===== src/rtl/fp_div_seq.sv =====
// Sequential binary32 divider: restoring radix-2 mantissa division, one quotient
// bit per clock, fixed 26-cycle latency, truncating, subnormals flushed to zero.
module fp_div_seq (
  input  logic        clk,
  input  logic        rst_n,
  input  logic        start,
  input  logic [31:0] D1,
  input  logic [31:0] D2,
  output logic        busy,
  output logic        done,
  output logic [31:0] Q,
  output logic        EX
);

  localparam logic [1:0] S_IDLE = 2'd0;
  localparam logic [1:0] S_DIV  = 2'd1;
  localparam logic [1:0] S_NORM = 2'd2;

  logic [1:0]        state_q, state_d;
  logic [4:0]        cnt_q, cnt_d;
  logic [25:0]       rem_q, rem_d;
  logic [24:0]       quot_q, quot_d;
  logic [23:0]       m2_q, m2_d;
  logic signed [9:0] exp_q, exp_d;
  logic              sign_q, sign_d;
  logic              nan_in_q, nan_in_d;
  logic              z1_q, z1_d;
  logic              z2_q, z2_d;
  logic [31:0]       res_q, res_d;
  logic              ex_q, ex_d;
  logic              done_q, done_d;

  logic signed [9:0] norm_exp;
  logic [22:0]       norm_frac;

  always_comb begin
    state_d   = state_q;
    cnt_d     = cnt_q;
    rem_d     = rem_q;
    quot_d    = quot_q;
    m2_d      = m2_q;
    exp_d     = exp_q;
    sign_d    = sign_q;
    nan_in_d  = nan_in_q;
    z1_d      = z1_q;
    z2_d      = z2_q;
    res_d     = res_q;
    ex_d      = ex_q;
    done_d    = 1'b0;

    // Quotient lies in [2^23, 2^25): bit 24 selects the one-place normalisation.
    if (quot_q[24]) begin
      norm_exp  = exp_q;
      norm_frac = quot_q[23:1];
    end else begin
      norm_exp  = exp_q - 10'sd1;
      norm_frac = quot_q[22:0];
    end

    case (state_q)
      S_IDLE: begin
        if (start) begin
          sign_d   = D1[31] ^ D2[31];
          exp_d    = $signed({2'b00, D1[30:23]}) - $signed({2'b00, D2[30:23]}) + 10'sd127;
          m2_d     = {1'b1, D2[22:0]};
          rem_d    = {2'b01, D1[22:0]};
          quot_d   = '0;
          cnt_d    = 5'd24;
          nan_in_d = (D1[30:23] == 8'hFF) || (D2[30:23] == 8'hFF);
          z1_d     = (D1[30:23] == 8'h00);
          z2_d     = (D2[30:23] == 8'h00);
          state_d  = S_DIV;
        end
      end
      S_DIV: begin
        if (rem_q >= {2'b00, m2_q}) begin
          rem_d  = (rem_q - {2'b00, m2_q}) << 1;
          quot_d = {quot_q[23:0], 1'b1};
        end else begin
          rem_d  = rem_q << 1;
          quot_d = {quot_q[23:0], 1'b0};
        end
        if (cnt_q == 5'd0) begin
          state_d = S_NORM;
        end else begin
          cnt_d = cnt_q - 5'd1;
        end
      end
      S_NORM: begin
        // Special operands override the computed quotient, first match wins.
        if (nan_in_q || (z1_q && z2_q)) begin
          res_d = 32'h7FC0_0000;
          ex_d  = 1'b1;
        end else if (z2_q) begin
          res_d = {sign_q, 8'hFF, 23'h0};
          ex_d  = 1'b1;
        end else if (z1_q) begin
          res_d = 32'h0000_0000;
          ex_d  = 1'b0;
        end else if (norm_exp >= 10'sd255) begin
          res_d = {sign_q, 8'hFF, 23'h0};
          ex_d  = 1'b1;
        end else if (norm_exp <= 10'sd0) begin
          res_d = 32'h0000_0000;
          ex_d  = 1'b1;
        end else begin
          res_d = {sign_q, norm_exp[7:0], norm_frac};
          ex_d  = 1'b0;
        end
        done_d  = 1'b1;
        state_d = S_IDLE;
      end
      default: state_d = S_IDLE;
    endcase
  end

  always_ff @(posedge clk or negedge rst_n) begin
    if (!rst_n) begin
      state_q  <= S_IDLE;
      cnt_q    <= '0;
      rem_q    <= '0;
      quot_q   <= '0;
      m2_q     <= '0;
      exp_q    <= '0;
      sign_q   <= 1'b0;
      nan_in_q <= 1'b0;
      z1_q     <= 1'b0;
      z2_q     <= 1'b0;
      res_q    <= '0;
      ex_q     <= 1'b0;
      done_q   <= 1'b0;
    end else begin
      state_q  <= state_d;
      cnt_q    <= cnt_d;
      rem_q    <= rem_d;
      quot_q   <= quot_d;
      m2_q     <= m2_d;
      exp_q    <= exp_d;
      sign_q   <= sign_d;
      nan_in_q <= nan_in_d;
      z1_q     <= z1_d;
      z2_q     <= z2_d;
      res_q    <= res_d;
      ex_q     <= ex_d;
      done_q   <= done_d;
    end
  end

  assign busy = (state_q != S_IDLE);
  assign done = done_q;
  assign Q    = res_q;
  assign EX   = ex_q;

endmodule

===== config.mk =====
export PLATFORM = asap7
export DESIGN_NAME = fp_div_seq
export DESIGN_NICKNAME = d
export VERILOG_FILES = /design/src/rtl/fp_div_seq.sv
export SDC_FILE = /design/constraint.sdc
export NUM_CORES = 1
export LEC_CHECK = 0
export ABC_AREA = 1
export BUFFER_PORTS_ARGS = -buffer_cell BUFx3_ASAP7_75t_R
export CORE_MARGIN = 1
export CORE_UTILIZATION = 61
export CORNER = WC
export DETAILED_ROUTE_END_ITERATION = 10
export HOLD_SLACK_MARGIN = 3.0
export PLACE_DENSITY_LB_ADDON = 0.3
export SYNTH_ARGS = -nofsm -noshare
export SYNTH_HDL_FRONTEND = slang
export SYNTH_SLANG_ARGS = --single-unit

===== constraint.sdc =====
# times in ps, capacitances in fF
create_clock -name clk -period 650 [get_ports clk]
set_clock_uncertainty 10 [all_clocks]
set_input_delay 32.5 -clock clk [delete_from_list [all_inputs] [get_ports clk]]
set_output_delay 32.5 -clock clk [all_outputs]
set_load 0.5 [all_outputs]

## Word level (Yosys, flattened, before mapping)

Cells that the tools add are included.
Widths: inputs -> output; s select.

- Flip-flop bits (word level): 130

- Order comparisons: 3
- Bitwise logic cells: 1
- Equality and inequality tests: 7
- Muxes and demuxes: 25
- Add/sub/neg operators: 5
- Reductions and logical operators: 13

Operators with widths:

| cell | number |
|---|---|
| $mux 32 | 5 |
| $mux 26 | 2 |
| $pmux 26 s2 | 1 |
| $pmux 25 s2 | 1 |
| $ge 26x24->1 | 1 |
| $mux 25 | 1 |
| $sub 25x24->25 | 1 |
| $mux 23 | 1 |
| $eq 8x8->1 const B | 2 |
| $logic_not 8->1 | 2 |
| $add 9x8->10 const B | 1 |
| $ge 10x9->1 const B | 1 |
| $le 10x1->1 const B | 1 |
| $mux 10 | 1 |
| $mux 5 | 2 |
| $pmux 5 s2 | 1 |
| $sub 10x2->10 const B | 1 |
| $sub 8x8->9 | 1 |
| $mux 1 | 7 |
| $ne 2x2->1 const B | 3 |
| $reduce_and 2->1 | 3 |
| $logic_not 5->1 | 1 |
| $sub 5x1->5 const B | 1 |
| $mux 2 | 2 |
| other kinds (9) | 11 |

## Depth between registers and ports, before layout

Gate-level depths: netlist of run 1.

- Word-level depth: 8
- Depth in mapped cells: 15
- Gate-level depth less buffers: 15

## Worst setup path before layout of run 1

No wires, ideal clock.

- Path type: flip-flop to flip-flop
- From: register rem_q[0]
- To: register rem_q[20]
- Period minus slack after synthesis: 565.4 ps
- Stages on the path, launching flop included: 14
- Data required time: 603.6 ps
- Arrival: 519.1 ps
- Path buffers: 1
- Library setup time: 36.4 ps
- Path slack: 84.6 ps
- Path through: DFFASRHQNx1 INVx1 NOR2x1 FAx1 INVx1 NOR3x1 OAI21x1 OAI21x1 NAND2x2 AND2x4 BUFx6f AOI21x1 OAI21x1 AOI21x1

- Word-level cells in the longest chain between the ends: 3
- Elaborated cells on any way between the ends: 4

Ends and longest elaborated chain:

| item | RTL line | RTL |
|---|---|---|
| from (decl) | 21 | `logic [25:0] rem_q, rem_d;` |
| from (signal assigned) | 135 | `rem_q <= rem_d;` |
| $sub 25x24->25 or $ge 26x24->1 (tied branches) | 77, 76 |  |
| $mux 26 * | 76 | `if (rem_q >= {2'b00, m2_q}) begin` |
| $pmux 26 s2 * | 60 | `case (state_q)` |

Mark *: on every way between the ends. The rest lies on a longest branch, timed or not.
A chain may end at the register's enable or synchronous reset.

## Final worst setup path of run 1

- From: register m2_q[1]
- To: register rem_q[15]

- Word-level cells in the longest chain between the ends: 3
- Elaborated cells on any way between the ends: 4

Ends and longest elaborated chain:

| item | RTL line | RTL |
|---|---|---|
| from (decl) | 23 | `logic [23:0] m2_q, m2_d;` |
| from (signal assigned) | 137 | `m2_q <= m2_d;` |
| $sub 25x24->25 or $ge 26x24->1 (tied branches) | 77, 76 |  |
| $mux 26 * | 76 |  |
| $pmux 26 s2 * | 60 |  |

Marked as above.

==> results of run 1 <==
cells in the mapped netlist, types with 2 or more instances:
cell and number:
AO21x1 117, XOR2x2 47, NOR2x2 2, OR2x2 2
AND3x1 13, BUFx12f 3, OAI21x1 90, AO22x1 2
BUFx4f 2, OA21x2 22, OR4x1 2, AOI22x1 2
NOR3x1 5, BUFx6f 2, NOR2x1 114, BUFx3 3
DFFASRHQNx1 130, OR5x1 2, AO32x1 25, NAND2x2 8
OAI22x1 2, AND2x2 40, NAND3x1 7, XNOR2x2 24
BUFx2 64, INVx1 169, MAJx2 2, NAND2x1 97
OR3x1 4, AOI21x1 106, AND4x1 3, FAx1 3
worst max-delay path by stage:
stage | from | end | slack [ps] | cells past startpoint
3_5_place_dp | m2_q[1] | rem_q[25] | 27 | 12
3_3_place_gp | m2_q[1] | rem_q[25] | 42 | 12
2_1_floorplan | rem_q[0] | rem_q[20] | 85 | 13
6_report | m2_q[1] | rem_q[15] | 36 | 13
5_1_grt | rem_q[0] | rem_q[15] | 9 | 14
4_1_cts | m2_q[1] | rem_q[15] | 5 | 13
per-stage QoR:
stage          worst slack, ps  hold WS (ps)  util, %
3_3_place_gp              41.6          47.1     67.9
6_report                  36.1          6.32     77.0
2_1_floorplan             84.6         -5.75        -
3_5_place_dp              26.8          47.4     67.9
5_1_grt                   9.36          3.16     77.0
4_1_cts                   4.66          3.55     76.8
kinds of logic after synthesis:
kind of cell / share of synthesized area (%)
simple gates: 20.0
buf+inv: 9.51
flops: 34.4
xor+xnor: 8.07
other cells: 0.0305
compound gates: 27.4
fa+ha+maj: 0.610
tightest hold or removal path: cells and delay by family:
kind | cells | cell delay (ps)
buf+inv | 4 | 102
compound gates | 2 | 27
sequential cells by signal (all words and copies together), names as in the netlist, 2 cells and up:
name / cells
Q: 32
m2_q: 24
quot_q: 25
cnt_q: 5
exp_q: 10
state_q: 2
rem_q: 26
report_power, final:
part	internal (uW)	leakage, uW	switching (uW)
logic	529	1.41	616
clock network	99.9	0.0979	88.5
registers	272	0.283	82.6
total	901	1.79	787
layer usage:
metal / vias to the layer above / routed length, um / track usage [%]
M7: - / 0 / 0
M5: 0 / 59 / 2.36
M3: 566 / 1450 / 24.7
M4: 68 / 266 / 2.30
M1: 4277 / - / -
M6: 0 / 0 / 0
M2: 5887 / 983 / 26.9
layout by cell type (no fill, tap or decap), types with 3 or more instances in the layout:
| master | count |
|---|---|
| AND2x2 | 40 |
| AND3x1 | 13 |
| AND4x1 | 3 |
| AO21x1 | 116 |
| AO32x1 | 25 |
| AOI21x1 | 106 |
| BUFx10 | 16 |
| BUFx2 | 220 |
| BUFx3 | 101 |
| BUFx6f | 5 |
| CKINVDCx5p33 | 3 |
| DFFASRHQNx1 | 130 |
| FAx1 | 3 |
| INVx1 | 169 |
| INVx5 | 4 |
| NAND2x1 | 97 |
| NAND2x2 | 8 |
| NAND3x1 | 7 |
| NOR2x1 | 114 |
| NOR3x1 | 5 |
| OA21x2 | 22 |
| OAI21x1 | 90 |
| OR3x1 | 4 |
| TIEHIx1 | 130 |
| XNOR2x2 | 24 |
| XOR2x2 | 47 |
final cells by class:
| cell class | instances | area, um2 | share of cell area (%) |
|---|---|---|---|
| clock inverter | 14 | 2.30 | 1.30 |
| inverter | 169 | 7.39 | 4.16 |
| clock buffer | 18 | 3.54 | 1.99 |
| tap | 112 | 3.27 | 1.84 |
| timing repair buffer | 329 | 26.0 | 14.6 |
| sequential | 130 | 49.3 | 27.7 |
| tie | 130 | 5.69 | 3.20 |
| multi-input combinational | 748 | 80.4 | 45.2 |
what timing repair did:
item	4_1_cts	5_1_grt
endpoints found under the hold margin	108	3
setup buffers	0	2
setup endpoints to repair	0	7
hold buffers	201	3
==> flow_metrics.env, run 1 <==
export IMPL_status="complete, no violations"
export IMPL_vias_per_cell=6.54
export IMPL_min_path_cells=6
export IMPL_holdPathEnd="rem_q[6]"
export IMPL_core_area_um2=231
export IMPL_grt_pass1_wl_um=4690
export IMPL_ios=102
export IMPL_dp_hpwl_um=1890
export IMPL_grt_pass1_vias=10312
export IMPL_cp_arrival_ps=694
export IMPL_grt_use_total_pct=11.5
export IMPL_cellLeakagePower_uw=1.79
export IMPL_syn_area_um2=143
export IMPL_start_util_pct=62.0
export IMPL_nets=1595
export IMPL_rows=56
export IMPL_grt_max_degree=79
export IMPL_power_uw=1690
export IMPL_antenna_diode_count=0
export IMPL_drc=0
export IMPL_slew_viol_final=0
export IMPL_period_needed_ps=614
export IMPL_critical_path_top_delay_family="buffers and inverters"
export IMPL_synth_yosys_warnings=1
export IMPL_syn_instance_count=1122
export IMPL_die_h_um=17.3
export IMPL_worst_pin_slew_ps=267
export IMPL_final_cells=1650
export IMPL_ant_nets=0
export IMPL_cts_clk_slew_worst_paths_ps=24
export IMPL_syn_area_per_cell_um2=0.128
export IMPL_cts_tree="built"
export IMPL_root_buffer="BUFx4"
export IMPL_yosysSeqAreaShare_pct=34.4
export IMPL_max_stage_delay_ps=101
export IMPL_worstPathRequired_ps=730
export IMPL_fin_setup_tns_ps=0
export IMPL_crit_buf_inv=4
export IMPL_r2r_end="rem_q[15]"
export IMPL_first_iter_violations=209
export IMPL_fin_crit_sh_pct=94.4
export IMPL_dieArea_um2=300
export IMPL_relSlewSlack_pct=16.5
export IMPL_worstRegToRegCells=13
export IMPL_grt_overflow=0
export IMPL_rsz0062_at_grt="false"
export IMPL_yosysTopAreaCell="DFFASRHQNx1"
export IMPL_stdcell_area_um2=178
export IMPL_dpl_instance_area_um2=157
export IMPL_peakVddDrop_mv=4.62
export IMPL_insertion_delay_ps=124
export IMPL_io_buffers=101
export IMPL_cts_sinks=130
export IMPL_drv_cap=0
export IMPL_h_tree_depth=4
export IMPL_post_drt_wl_per_cell_um=1.67
export IMPL_synth_distinct_cells=40
export IMPL_slowest_stage="DFFASRHQNx1"
export IMPL_synth_top_area_share_pct=34.4
export IMPL_clockBufferDepth=2
export IMPL_numCtsBuffers=17
export IMPL_criticalPathCategory="reg -> reg"
export IMPL_cellPowerDensity_nw_per_um2=9500
export IMPL_synth_seq_cells=130
export IMPL_syn2layout_area_growth_pct=24.1
export IMPL_hold_violations=0
export IMPL_fill_cells=1150
export IMPL_path_cells="INVx1, FAx1, INVx1, NOR3x1, OAI21x1, OAI21x1, NAND2x2, NAND2x2, BUFx6f, OA21x2, NAND2x1, AOI21x1, BUFx2"
export IMPL_start_kind="flip-flop"
export IMPL_setup_violations=0
export IMPL_wl_um=2760
export IMPL_firstDrtPassIters=4
export IMPL_async_reset_ff_share_pct=100
export IMPL_dp_cells=1412
export IMPL_cp_end_kind="flip-flop"
export IMPL_hp_start="D1[6]"
export IMPL_globalplace_congestion=0.556
export IMPL_synth_flop_cell="DFFASRHQNx1"
export IMPL_die_w_um=17.3
export IMPL_vias=10798
export IMPL_hp_class="in -> reg"
export IMPL_synth_area_top_cells="DFFASRHQNx1 (34%), AOI21x1 (8.6%), OAI21x1 (7.3%)"
export IMPL_path_max_fanout=11
export IMPL_max_freq_mhz=1630
export IMPL_drive_above_1_share_pct=33.4
export IMPL_r2r_slack_ps=36
export IMPL_r2r_start="m2_q[1]"
Power figures use the tool's default switching activity.
==> run 2, diff against run 1 <==
Clock period 650 ps to 630 ps, I/O delays scaled along.
==> run 2 against run 1 <==
Worst hold slack improved by 1.6 ps. Cell area increased by 1.1%. Power increased by 3.2%. Count of clock-buffer cells in the layout decreased by 1. Clock power increased by 4%. Sequential share of layout area decreased by 0.29 points. Flip-flop and latch count unchanged. Global-route usage increased by 0.26 points. Non-clock buffer count increased by 20. Largest power group unchanged.
==> flow_metrics.env, run 2 (same netlist as run 1, synthesis figures left out) <==
export IMPL_status="complete, no violations"
export IMPL_p_sw_uw=821
export IMPL_syn2layout_area_growth_pct=25.4
export IMPL_cp_arrival_ps=681
export IMPL_period_needed_ps=599
export IMPL_ios=102
export IMPL_relSlewSlack_pct=20.3
export IMPL_worstRegToRegCells=13
export IMPL_dp_cells=1418
export IMPL_h_tree_depth=4
export IMPL_swShare_pct=47.1
export IMPL_dp_hpwl_um=1910
export IMPL_drv_cap=0
export IMPL_first_iter_violations=129
export IMPL_insertion_delay_ps=126
export IMPL_root_buffer="BUFx4"
export IMPL_grt_use_total_pct=11.8
export IMPL_intPower_uw=921
export IMPL_core_area_um2=231
export IMPL_criticalPathCategory="reg -> reg"
export IMPL_start_util_pct=62.0
export IMPL_drc=0
export IMPL_cellLeakagePower_uw=1.81
export IMPL_nets=1615
export IMPL_cellPowerDensity_nw_per_um2=9700
export IMPL_die_h_um=17.3
export IMPL_cp_end_kind="flip-flop"
export IMPL_hp_class="in -> reg"
export IMPL_dpl_instance_area_um2=157
export IMPL_globalplace_congestion=0.564
export IMPL_drive_above_1_share_pct=34.3
export IMPL_grt_overflow=0
export IMPL_final_cells=1670
export IMPL_path_max_fanout=15
export IMPL_r2r_start="rem_q[0]"
export IMPL_fin_crit_sh_pct=95.1
export IMPL_firstDrtPassIters=4
export IMPL_die_w_um=17.3
export IMPL_vias=10879
export IMPL_io_buffers=101
export IMPL_rows=56
export IMPL_dieArea_um2=300
export IMPL_grt_pass1_wl_um=4760
export IMPL_clockPowerShare_pct=11.3
export IMPL_crit_start="rem_q[0]"
export IMPL_post_drt_wl_per_cell_um=1.69
export IMPL_p_seq_share_pct=20.9
export IMPL_r2r_end="rem_q[19]"
export IMPL_cts_sinks=130
export IMPL_ant_nets=0
export IMPL_grt_pass1_vias=10216
export IMPL_p_comb_share_pct=67.8
export IMPL_cts_clk_slew_worst_paths_ps=26
export IMPL_antenna_diode_count=0
export IMPL_crit_end="rem_q[19]"
export IMPL_mostFrequentLayoutCells="BUFx2 (240), INVx1 (169), DFFASRHQNx1 (130), TIEHIx1 (130), AO21x1 (116)"
export IMPL_slew_viol_final=0
export IMPL_peakVddDrop_mv=5.21
export IMPL_hold_violations=0
export IMPL_setup_violations=0
export IMPL_min_path_cells=5
export IMPL_stdcell_area_um2=180
export IMPL_final_common_cell="BUFx2"
export IMPL_clockBufferDepth=2
export IMPL_largest_reg_flops=32
export IMPL_r2r_slack_ps=31
export IMPL_worstPathRequired_ps=712
export IMPL_worst_pin_slew_ps=255
export IMPL_numCtsBuffers=17
export IMPL_grt_max_degree=67
export IMPL_vias_per_cell=6.51
export IMPL_wl_um=2820
export IMPL_start_kind="flip-flop"
export IMPL_cts_tree="built"
export IMPL_max_freq_mhz=1670
-- run 2: cell types whose count changed in the layout (fill, tap and decap cells not counted), sizes merged --
cell     before  now
INV         179  178
CKINVDC       4    6
BUF         347  366
-- run 2: critical path: stages, from the launching register on --
cell         delay (ps)
DFFASRHQNx1          97
INVx1                33
NOR2x1               34
FAx1                 54
INVx1                32
NOR3x1               35
OAI21x1              32
OAI21x1              44
NAND2x2              30
AND2x6               57
AOI21x1              27
OAI21x1              26
AOI21x1              20
BUFx2                28
-- run 2: timing repair --
action | in CTS | in global routing
setup buffers | 0 | 3
hold endpoints to repair | 107 | 6
setup endpoints to repair | 0 | 20
hold buffers | 210 | 7
-- run 2: cell type report --
cell class	count	area (um2)
Clock buffer	17	3.37
Multi-Input combinational cell	748	80.4
Timing Repair Buffer	349	27.4
Inverter	169	7.39
Tap cell	112	3.27
Sequential cell	130	49.3
Clock inverter	15	2.96
Tie cell	130	5.69
Fill cell	1110	51.3
-- run 2: worst min-delay path by stage --
stage | end | from | slack [ps]
2_1_floorplan | EX | rst_n | -7
3_3_place_gp | z1_q | D1[26] | 46
3_5_place_dp | z1_q | D1[26] | 46
4_1_cts | rem_q[4] | D1[4] | 3
5_1_grt | exp_q[1] | D2[23] | 4
6_report | exp_q[1] | D2[23] | 8
-- run 2: stage by stage --
| stage | setup slack (ps) | setup TNS [ps] | utilization, % | hold slack, ps | power, uW |
|---|---|---|---|---|---|
| floorplan | 64.6 | 0 | - | -6.75 | 1360 |
| CTS | 10.2 | 0 | 77.5 | 3.37 | 1730 |
| global placement | 29.3 | 0 | 68.1 | 45.8 | 1450 |
| detailed placement | 9.77 | 0 | 68.1 | 46.4 | 1460 |
| global route | -1.87 | -2.13 | 77.8 | 3.69 | 1820 |
| finish | 31.0 | 0 | 77.8 | 7.95 | 1740 |
-- run 2: per-layer routing --
layer | wire (um) | vias to the layer above | GRT usage [%]
M1 | - | 4319 | -
M2 | 991 | 5863 | 27.6
M3 | 1480 | 630 | 25.1
M4 | 290 | 67 | 2.65
M5 | 55 | 0 | 2.11
M6 | 0 | 0 | 0
M7 | 0 | - | 0
-- run 2: power groups by stage --
stage / Clock [uW] / Combinational, uW / Sequential [uW]
final: 197 / 1180 / 364
after global routing: 205 / 1240 / 370
after CTS: 198 / 1170 / 363
after detailed placement: 0 / 1090 / 366
after global placement: 0 / 1080 / 365
after floorplan: 0 / 1010 / 353
==> run 3, diff against run 2 <==
Settings changed: ABC_AREA 1 to default, CORE_UTILIZATION 61 to 60.
==> run 3 against run 2 <==
The run now ends with negative setup slack unresolved. Sequential power barely moved. Area after synthesis is 13% lower. Count of clock-buffer cells in the layout increased by 1. Flip-flop and latch count unchanged. Largest power group unchanged. Worst hold slack worse by 0.20 ps. Global-route usage up 0.85 points. Maximum frequency fell by 8.6%. Sequential share of layout area is 2.4 points higher.
==> flow_metrics.env, run 3 <==
export IMPL_status="finished, violations left"
export IMPL_violations="negative setup slack"
export IMPL_synth_common_cells="DFFASRHQNx1 (130), INVx1 (98), NAND2x1 (72), AND2x2 (70), BUFx2 (63)"
export IMPL_hp_class="in -> reg"
export IMPL_period_needed_ps=655
export IMPL_yosysTopAreaCell="DFFASRHQNx1"
export IMPL_largest_reg_flops=32
export IMPL_post_drt_wl_per_cell_um=1.93
export IMPL_nets=1398
export IMPL_cp_end_kind="flip-flop"
export IMPL_insertion_delay_ps=126
export IMPL_rsz0062_at_grt="true"
export IMPL_p_comb_share_pct=65.0
export IMPL_synth_seq_cells=130
export IMPL_syn_instance_count=881
export IMPL_dp_hpwl_um=1760
export IMPL_ios=102
export IMPL_fin_ws_ps=-25.1
export IMPL_hp_start="D1[13]"
export IMPL_path_max_fanout=7
export IMPL_fin_hold_ws_ps=7.76
export IMPL_synth_yosys_warnings=1
export IMPL_power_uw=1620
export IMPL_drive_above_1_share_pct=47.4
export IMPL_cellLeakagePower_uw=1.74
export IMPL_slew_viol_final=0
export IMPL_stdcell_area_um2=165
export IMPL_die_h_um=16.4
export IMPL_io_buffers=101
export IMPL_grt_pass1_vias=9257
export IMPL_yosysMostFrequentCell="DFFASRHQNx1"
export IMPL_intPower_uw=994
export IMPL_p_sw_uw=620
export IMPL_worst_pin_slew_ps=216
export IMPL_setup_violations=22
export IMPL_numCtsBuffers=17
export IMPL_vias_per_cell=7.01
export IMPL_core_area_um2=206
export IMPL_hold_violations=0
export IMPL_rows=53
export IMPL_final_cells=1447
export IMPL_clockPowerShare_pct=12.6
export IMPL_cp_arrival_ps=738
export IMPL_mostFrequentLayoutCells="BUFx2 (252), DFFASRHQNx1 (130), TIEHIx1 (130)"
export IMPL_dieArea_um2=270
export IMPL_wl_um=2800
export IMPL_p_seq_share_pct=22.5
export IMPL_syn_area_um2=125
export IMPL_clockBufferDepth=2
export IMPL_start_kind="flip-flop"
export IMPL_max_freq_mhz=1530
export IMPL_criticalPathCategory="reg -> reg"
export IMPL_h_tree_depth=4
export IMPL_antenna_diode_count=0
export IMPL_cts_sinks=130
export IMPL_synth_distinct_cells=41
export IMPL_cts_clk_slew_worst_paths_ps=26
export IMPL_fin_crit_sh_pct=104
export IMPL_grt_use_total_pct=12.6
export IMPL_grt_max_degree=77
export IMPL_ant_nets=0
export IMPL_slowest_stage="DFFASRHQNx1"
export IMPL_grt_overflow=0
export IMPL_dp_cells=1238
export IMPL_worstPathRequired_ps=713
export IMPL_r2r_start="m2_q[0]"
export IMPL_swShare_pct=38.4
export IMPL_root_buffer="BUFx4"
export IMPL_drv_cap=0
export IMPL_synth_flop_cell="DFFASRHQNx1"
export IMPL_r2r_slack_ps=-25
export IMPL_synth_area_top_cells="DFFASRHQNx1 (39%), XNOR2x2 (6.8%), NAND2x1 (5.0%)"
export IMPL_yosysSeqAreaShare_pct=39.4
export IMPL_crit_start="m2_q[0]"
export IMPL_syn2layout_area_growth_pct=31.8
export IMPL_synth_top_area_share_pct=39.4
export IMPL_fin_util_pct=80.0
export IMPL_relSlewSlack_pct=32.5
export IMPL_syn_area_per_cell_um2=0.142
export IMPL_vias=10148
export IMPL_max_stage_delay_ps=95
export IMPL_async_reset_ff_share_pct=100
export IMPL_start_util_pct=60.7
export IMPL_firstDrtPassIters=4
export IMPL_cellPowerDensity_nw_per_um2=9790
export IMPL_peakVddDrop_mv=4.01
export IMPL_dpl_instance_area_um2=145
export IMPL_final_common_cell="BUFx2"
export IMPL_die_w_um=16.4
export IMPL_first_iter_violations=277
export IMPL_globalplace_congestion=0.596
export IMPL_grt_pass1_wl_um=4450
export IMPL_path_cells="INVx2, AND2x4, FAx1, AO21x1, AO211x2, AO33x2, OA211x2, OR3x2, BUFx6f, AND3x1, XNOR2x1, AO221x1, OA21x2"
export IMPL_cts_tree="built"
export IMPL_drc=0
[run 3: power by group through the flow]
| stage | Combinational, uW | Sequential [uW] | Clock (uW) |
|---|---|---|---|
| after global routing | 1090 | 368 | 211 |
| after detailed placement | 964 | 364 | 0 |
| after global placement | 952 | 363 | 0 |
| after CTS | 1010 | 362 | 203 |
| after floorplan | 809 | 369 | 0 |
| final | 1050 | 363 | 203 |
[run 3: logic make-up (layout without fill, tap and decap cells)]
logic type,Yosys count,after routing,share of synthesized area (%)
AO/OA/AOI/OAI,237,237,22.4
AND/OR/NAND/NOR,243,244,17.4
flip-flops,130,130,39.4
XOR/XNOR,84,84,11.0
adder cells (fa/ha/maj),19,19,2.17
buffers and inverters,167,497,7.58
other,1,130,0.0349
[run 3: critical path, delay by kind of cell, from the launching register on]
kind,cells,cell delay (ps)
fa+ha+maj,1,28
flops,1,95
buf+inv,2,61
xor+xnor,1,20
simple gates,3,129
compound gates,6,277
[run 3: layout make-up]
type                            count  area, um2
Clock buffer                       18       3.57
Clock inverter                     14       2.73
Fill cell                         898       41.3
Inverter                          100       4.43
Multi-Input combinational cell    584       67.6
Sequential cell                   130       49.3
Tap cell                          106       3.09
Tie cell                          130       5.69
Timing Repair Buffer              365       28.7
[run 3: final timing paths]
path                                  end  cells after the start
worst max-delay path             rem_q[8]                     13
worst min-delay path            rem_q[13]                      5
worst max register to register   rem_q[8]                     13
worst min register to register         EX                      1
max in group asynchronous           Q[19]                      5
min in group asynchronous            Q[0]                      5
[run 3: repair_timing]
item | in CTS | in global routing
endpoints found under the setup margin | 22 | 44
setup buffers | 4 | 6
gates cloned | 0 | 1
hold endpoints to repair | 133 | 3
hold buffers | 163 | 3
pin swaps | 12 | 10
[run 3: stage by stage]
step	TNS (ps)	worst slack, ps
floorplan	-71.0	-5.64
global placement	-190	-17.2
global route	-619	-37.9
detailed placement	-388	-28.2
finish	-341	-25.1
CTS	-324	-22.7
[run 3: routing by layer]
metal | routed length (um) | global-route usage (%)
M2 | 934 | 29.8
M3 | 1440 | 26.5
M4 | 358 | 3.22
M5 | 65 | 2.33
M6 | 0 | 0
M7 | 0 | 0
